--- config.mk ---
export PLATFORM = asap7
export DESIGN_NAME = rad_minmax_scan_flat
export DESIGN_NICKNAME = d
export VERILOG_FILES = /design/src/rtl/rad_minmax_scan_pkg.sv /design/src/rtl/rad_minmax_scan_if.sv /design/src/rtl/rad_minmax_scan_minmax_acc.sv /design/src/rtl/rad_minmax_scan.sv /design/src/flat_wrapper.sv
export SDC_FILE = /design/constraint.sdc
export NUM_CORES = 1
export LEC_CHECK = 0
export ABC_AREA = 1
export BUFFER_PORTS_ARGS = -buffer_cell BUFx3_ASAP7_75t_R
export CAP_MARGIN = 10
export CORE_MARGIN = 1
export CORE_UTILIZATION = 42
export CORNER = WC
export CTS_BUF_LIST = BUFx8_ASAP7_75t_R
export DETAILED_ROUTE_END_ITERATION = 10
export SETUP_SLACK_MARGIN = 20.0
export SLEW_MARGIN = 40
export SYNTH_ARGS = -nofsm -noshare
export SYNTH_HDL_FRONTEND = slang
export SYNTH_HIERARCHICAL = 1
export SYNTH_MINIMUM_KEEP_SIZE = 0
export SYNTH_SLANG_ARGS = --single-unit
export TNS_END_PERCENT = 20
--- constraint.sdc ---
# times in ps, capacitances in fF
create_clock -name i_clk -period 760 [get_ports i_clk]
set_input_delay 76 -clock i_clk [delete_from_list [all_inputs] [get_ports i_clk]]
set_output_delay 76 -clock i_clk [all_outputs]
set_load 10 [all_outputs]
--- src/rtl/rad_minmax_scan_pkg.sv ---
// Shared HDR package: scan-state encoding and default datapath widths
// used by the radiance min/max scan and the tone stage.
package rad_minmax_scan_pkg;

  localparam int HDR_D_W    = 16;
  localparam int HDR_ADDR_W = 16;
  localparam int HDR_NUM_W  = 17;

  typedef enum logic [1:0] {
    S_IDLE  = 2'd0,
    S_RUN   = 2'd1,
    S_DRAIN = 2'd2,
    S_FIN   = 2'd3
  } scan_state_e;

endpackage

--- src/rtl/rad_minmax_scan_if.sv ---
// Scan control, radiance buffer read port and result bus.
// The scanner sits on the slave side.
interface rad_minmax_scan_if
  import rad_minmax_scan_pkg::*;
#(
  parameter int D_W    = HDR_D_W,
  parameter int ADDR_W = HDR_ADDR_W,
  parameter int NUM_W  = HDR_NUM_W
);
  logic              start;
  logic [NUM_W-1:0]  total_pixels;
  logic [ADDR_W-1:0] addr;
  logic              ren;
  logic [D_W-1:0]    rdata;
  logic [D_W-1:0]    rad_min;
  logic [D_W-1:0]    rad_maxmin;
  logic              busy;
  logic              fin;

  modport master (
    output start, total_pixels, rdata,
    input  addr, ren, rad_min, rad_maxmin, busy, fin
  );

  modport slave (
    input  start, total_pixels, rdata,
    output addr, ren, rad_min, rad_maxmin, busy, fin
  );
endinterface

--- src/rtl/rad_minmax_scan_minmax_acc.sv ---
// Running min/max register pair. min_nxt/max_nxt expose the post-compare
// values so the owner can capture a result on the same edge as the last sample.
module minmax_acc
  import rad_minmax_scan_pkg::*;
#(
  parameter int D_W = HDR_D_W
) (
  input  logic           i_clk,
  input  logic           rst_n,
  input  logic           clr,
  input  logic           vld,
  input  logic [D_W-1:0] data,
  output logic [D_W-1:0] min_nxt,
  output logic [D_W-1:0] max_nxt
);
  logic [D_W-1:0] min_q, max_q;

  always_comb begin
    min_nxt = min_q;
    max_nxt = max_q;
    if (vld) begin
      if (data < min_q) min_nxt = data;
      if (data > max_q) max_nxt = data;
    end
  end

  always_ff @(posedge i_clk or negedge rst_n) begin
    if (!rst_n) begin
      min_q <= '1;
      max_q <= '0;
    end else if (clr) begin
      min_q <= '1;
      max_q <= '0;
    end else begin
      min_q <= min_nxt;
      max_q <= max_nxt;
    end
  end
endmodule

--- src/rtl/rad_minmax_scan.sv ---
// Streams N radiance samples out of the buffer and reports min and
// (max - min, floored at 1) for the tone-mapping stage.
module rad_minmax_scan
  import rad_minmax_scan_pkg::*;
#(
  parameter int D_W    = HDR_D_W,
  parameter int ADDR_W = HDR_ADDR_W,
  parameter int NUM_W  = HDR_NUM_W
) (
  input logic              i_clk,
  input logic              rst_n,
  rad_minmax_scan_if.slave bus
);
  scan_state_e       state_q, state_d;
  logic [ADDR_W-1:0] addr_q, addr_d;
  logic [NUM_W-1:0]  left_q, left_d;
  logic              ren_q, ren_d;
  logic              vld_pipe;
  logic [D_W-1:0]    rad_min_q, rad_min_d;
  logic [D_W-1:0]    span_q, span_d;
  logic [D_W-1:0]    acc_min, acc_max, diff;
  logic              clr;

  minmax_acc #(.D_W(D_W)) u_acc (
    .i_clk   (i_clk),
    .rst_n   (rst_n),
    .clr     (clr),
    .vld     (vld_pipe),
    .data    (bus.rdata),
    .min_nxt (acc_min),
    .max_nxt (acc_max)
  );

  assign diff = acc_max - acc_min;

  always_comb begin
    state_d   = state_q;
    addr_d    = addr_q;
    left_d    = left_q;
    ren_d     = ren_q;
    rad_min_d = rad_min_q;
    span_d    = span_q;
    clr       = 1'b0;
    case (state_q)
      S_IDLE, S_FIN: begin
        if (bus.start) begin
          if (bus.total_pixels == '0) begin
            // Empty scan: publish the neutral result without touching the buffer.
            rad_min_d = '0;
            span_d    = D_W'(1);
            state_d   = S_FIN;
          end else begin
            left_d  = bus.total_pixels - 1'b1;
            addr_d  = '0;
            ren_d   = 1'b1;
            clr     = 1'b1;
            state_d = S_RUN;
          end
        end
      end
      S_RUN: begin
        if (left_q == '0) begin
          ren_d   = 1'b0;
          state_d = S_DRAIN;
        end else begin
          left_d = left_q - 1'b1;
          addr_d = addr_q + 1'b1;
        end
      end
      S_DRAIN: begin
        // Last sample lands this cycle; capture the post-compare values directly.
        rad_min_d = acc_min;
        span_d    = (diff == '0) ? D_W'(1) : diff;
        state_d   = S_FIN;
      end
      default: state_d = S_IDLE;
    endcase
  end

  always_ff @(posedge i_clk or negedge rst_n) begin
    if (!rst_n) begin
      state_q   <= S_IDLE;
      addr_q    <= '0;
      left_q    <= '0;
      ren_q     <= 1'b0;
      vld_pipe  <= 1'b0;
      rad_min_q <= '0;
      span_q    <= D_W'(1);
    end else begin
      state_q   <= state_d;
      addr_q    <= addr_d;
      left_q    <= left_d;
      ren_q     <= ren_d;
      vld_pipe  <= ren_q;
      rad_min_q <= rad_min_d;
      span_q    <= span_d;
    end
  end

  assign bus.addr       = addr_q;
  assign bus.ren        = ren_q;
  assign bus.rad_min    = rad_min_q;
  assign bus.rad_maxmin = span_q;
  assign bus.busy       = (state_q == S_RUN) || (state_q == S_DRAIN);
  assign bus.fin        = (state_q == S_FIN);
endmodule
--- src/flat_wrapper.sv ---
// flat-port wrapper written by rule: the top's interface ports become plain ports
module rad_minmax_scan_flat import rad_minmax_scan_pkg::*;
#(
  parameter int D_W    = HDR_D_W,
  parameter int ADDR_W = HDR_ADDR_W,
  parameter int NUM_W  = HDR_NUM_W
)
  (i_clk, rst_n, bus_start, bus_total_pixels, bus_rdata, bus_addr, bus_ren, bus_rad_min, bus_rad_maxmin, bus_busy, bus_fin);
  rad_minmax_scan_if #(.D_W(D_W), .ADDR_W(ADDR_W), .NUM_W(NUM_W)) bus_i ();
  input logic i_clk;
  input logic rst_n;
  input wire logic [$bits(bus_i.start)-1:0] bus_start;
  input wire logic [$bits(bus_i.total_pixels)-1:0] bus_total_pixels;
  input wire logic [$bits(bus_i.rdata)-1:0] bus_rdata;
  output wire logic [$bits(bus_i.addr)-1:0] bus_addr;
  output wire logic [$bits(bus_i.ren)-1:0] bus_ren;
  output wire logic [$bits(bus_i.rad_min)-1:0] bus_rad_min;
  output wire logic [$bits(bus_i.rad_maxmin)-1:0] bus_rad_maxmin;
  output wire logic [$bits(bus_i.busy)-1:0] bus_busy;
  output wire logic [$bits(bus_i.fin)-1:0] bus_fin;
  assign bus_i.start = bus_start;
  assign bus_i.total_pixels = bus_total_pixels;
  assign bus_i.rdata = bus_rdata;
  assign bus_addr = bus_i.addr;
  assign bus_ren = bus_i.ren;
  assign bus_rad_min = bus_i.rad_min;
  assign bus_rad_maxmin = bus_i.rad_maxmin;
  assign bus_busy = bus_i.busy;
  assign bus_fin = bus_i.fin;
  rad_minmax_scan #(.D_W(D_W), .ADDR_W(ADDR_W), .NUM_W(NUM_W)) u_core (.i_clk(i_clk), .rst_n(rst_n), .bus(bus_i));
endmodule
==> qor.csv <==
metric,value,unit
Slew Limit Fails,0,
drt wl/cell,1.82,um
cts bufs inserted,9,
share of post-route cells with drive strength above 1,37.6,%
endpoints failing hold,0,
Sequential Power Share,17.0,%
failing checks,negative setup slack,
yosys warns,34,
grt M4 use,1.78,%
outcome,finished with violations,
M3 Usage GRT,16.7,%
switching power,640,uW
post-DR vias/cell,6.25,
Leak,1590,nW
maximum VDD drop,2.36,mV
slew margin rel.,42.6,%
wire length on M3,1270,um
Setup TNS,-204,ps
unrepaired setup endpoints after global routing,true,
io pins,87,
M2 wire length,1180,um
"Data required, critical path",814,ps
DRT antenna net count,0,
largest net degree at the start of global routing,63,
Clock Skews,6.48,ps
CTS sink count,101,
M2 Use GR,22.4,%
die footprint,380,sq um
asr flop ratio synth,100,%
Setup crit end kind,flop,
drt first pass iters,4,
die height,19.5,um
setup ws final,-45.7,ps
Initial DRC Count,147,
die width,19.5,um
Skew-Pair Late Insertion Delay,83,ps
DRC Markers,0,
Internal,646,uW
PD cells,8200,nW/um^2
post-synthesis cell area,128,sq um
Fill cells,1692,
WHS,13.7,ps
TritonCTS clock tree,done,
Layout Cells excl Fill,1469,
clock slew at reported path FFs,31,ps
Netlist cell types,44,
Tcrit/Tclk final,106,%
Crit Path Class,flop to flop,
# setup viols final,10,
synthesis-to-layout area growth,22.2,%
number of global-route vias before repair,8453,
Nets,1373,
Clock Tree Buf Depth,2,
via count,9186,
CTS H-tree depth,3,
Tightest Pin Transition,184,ps
switching share of total power,49.7,%
WP data arrival,859,ps
maximum fanout along the worst path,3,
syn avg cell area,0.130,sq um
placed cells,1441,
clock power share,6.6,%
ant diodes,0,
placer congestion estimate,0.574,
global-route wire length before repair,4260,um
register area share after synthesis,29.8,%
max cap viols,0,
HP Class,input port to asynchronous set/reset pin,
final wirelength,2670,um
Root Driver,BUFx8,
port bufs,86,
fin crit period,806,ps
DR WL M4,172,um
Max Clk Rate,1.24,GHz
initial core utilization,42.6,%
#FFs+latches synth,101,
Logic pwr share,76.4,%
CORE AREA,301,sq um
Most used DFF post-synth,DFFASRHQNx1,
cell count after synthesis,987,
dpl hpwl,2110,um
total gr overflow,0,
Overall Global Routing Usage,8.69,%
Most Crowded Layer GR,M2,
num rows,64,
startpoint types,flop,
## power groups by stage
stage	clock, mW	combinational (mW)	sequential [mW]
3_3_place_gp	0	0.969	0.222
4_1_cts	0.0869	0.983	0.219
6_report	0.0854	0.983	0.219
2_1_floorplan	0	0.763	0.218
5_1_grt	0.0906	1.03	0.222
3_5_place_dp	0	0.971	0.222
## critical path, stage by stage, from the launching register on
cell and delay [ps]:
DFFASRHQNx1 101, BUFx3 42, NOR2x2 21, INVx2 13
NAND2x1 17, NOR2x1 19, NAND2x1 27, NOR2x1 32
AOI21x1 38, OAI21x1 27, NAND2x1 27, INVx1 22
NAND2x1 24, INVx1 21, FAx1 40, INVx1 27
OR3x1 50, NAND2x1 33, AOI21x1 31, BUFx6f 34
XOR2x2 52, NAND3x1 20, NOR3x1 23, NAND2x1 17
AOI21x1 17
## final cells by class
cell class                      count  area [sq um]  area share (%)
Clock buffer                       10          1.75            1.11
Clock inverter                      6         0.773           0.492
Inverter                          177          8.15            5.19
Multi-Input combinational cell    635          74.0            47.1
Sequential cell                   101          38.3            24.4
Tap cell                          128          3.73            2.38
Tie cell                          101          4.42            2.81
Timing Repair Buffer              311          25.9            16.5
## cell usage after synthesis (17+ instances only)
cell           n  area share, %
XOR2x2        42            5.2
OA21x2        20            1.6
BUFx2         40            2.3
INVx1        166            5.7
NAND3x2       17            3.9
NAND2x1      108            7.4
AOI21x1       69            6.3
AO21x1        37            2.5
OAI21x1       68            6.2
NOR2x1        96            6.5
XNOR2x2       21            2.6
AND2x2        20            1.4
DFFASRHQNx1  101             30
AO32x1        29            2.6
## worst paths after layout
path                                        start                        to  slack, ps  cells past startpoint
hold / removal                              rst_n     u_core/bus.rad_min[7]         14                      2
max in group asynchronous                   rst_n     u_core/u_acc/min_q[3]        585                      3
setup / recovery           u_core/u_acc/max_q[13]  u_core/bus.rad_maxmin[0]        -46                     24
min in group i_clk                      bus_start         u_core/state_q[0]         66                      4
setup reg to reg           u_core/u_acc/max_q[13]  u_core/bus.rad_maxmin[0]        -46                     24
hold reg to reg                    u_core/bus.ren           u_core/vld_pipe         78                      1
## registers in the layout, summed over array words and instances (netlist names)
name                   cells
u_core/bus.ren             1
u_core/left_q             17
u_core/vld_pipe            1
u_core/bus.addr           16
u_core/u_acc/max_q        16
u_core/state_q             2
u_core/u_acc/min_q        16
u_core/bus.rad_maxmin     16
u_core/bus.rad_min        16
## cell usage in the layout, fill, tap and decap left out, types with 21 or more instances in the layout
| cell type | instances |
|---|---|
| AO21x1 | 37 |
| TIEHIx1 | 101 |
| NOR2x1 | 96 |
| INVx1 | 165 |
| XOR2x2 | 42 |
| NAND2x1 | 108 |
| XNOR2x2 | 21 |
| BUFx3 | 117 |
| AO32x1 | 29 |
| AOI21x1 | 69 |
| OAI21x1 | 68 |
| BUFx2 | 176 |
| DFFASRHQNx1 | 101 |
## per-stage QoR
stage	util [%]	total power [mW]	setup slack, ps	cell area, sq um
floorplan	-	0.981	-65.3	133
global placement	50.7	1.19	-46.0	153
detailed placement	50.7	1.19	-53.6	153
CTS	51.8	1.29	-45.7	156
global route	52.1	1.34	-92.3	157
finish	52.1	1.29	-45.7	157
## logic make-up after synthesis
kind of cell    Yosys count  share of synthesized area, %
simple gates            325                          27.9
buf+inv                 249                          12.5
compound gates          235                          20.5
flops                   101                          29.8
xor+xnor                 66                          8.27
fa+ha+maj                 9                         0.976
other cells               2                        0.0681
## routing by layer
metal	vias up	part of all wire [%]
M1	3677	-
M2	5072	44
M3	380	48
M4	57	6.4
M5	0	1.6
M6	0	0
M7	-	0
## timing repair
action,in CTS,in global routing
setup endpoints to repair,12,13
setup buffers,5,2
pin swaps,4,1
gates resized for setup,9,1
hold endpoints to repair,0,1
hold buffers,0,1
Note: power is estimated with default switching activity, not from simulation.
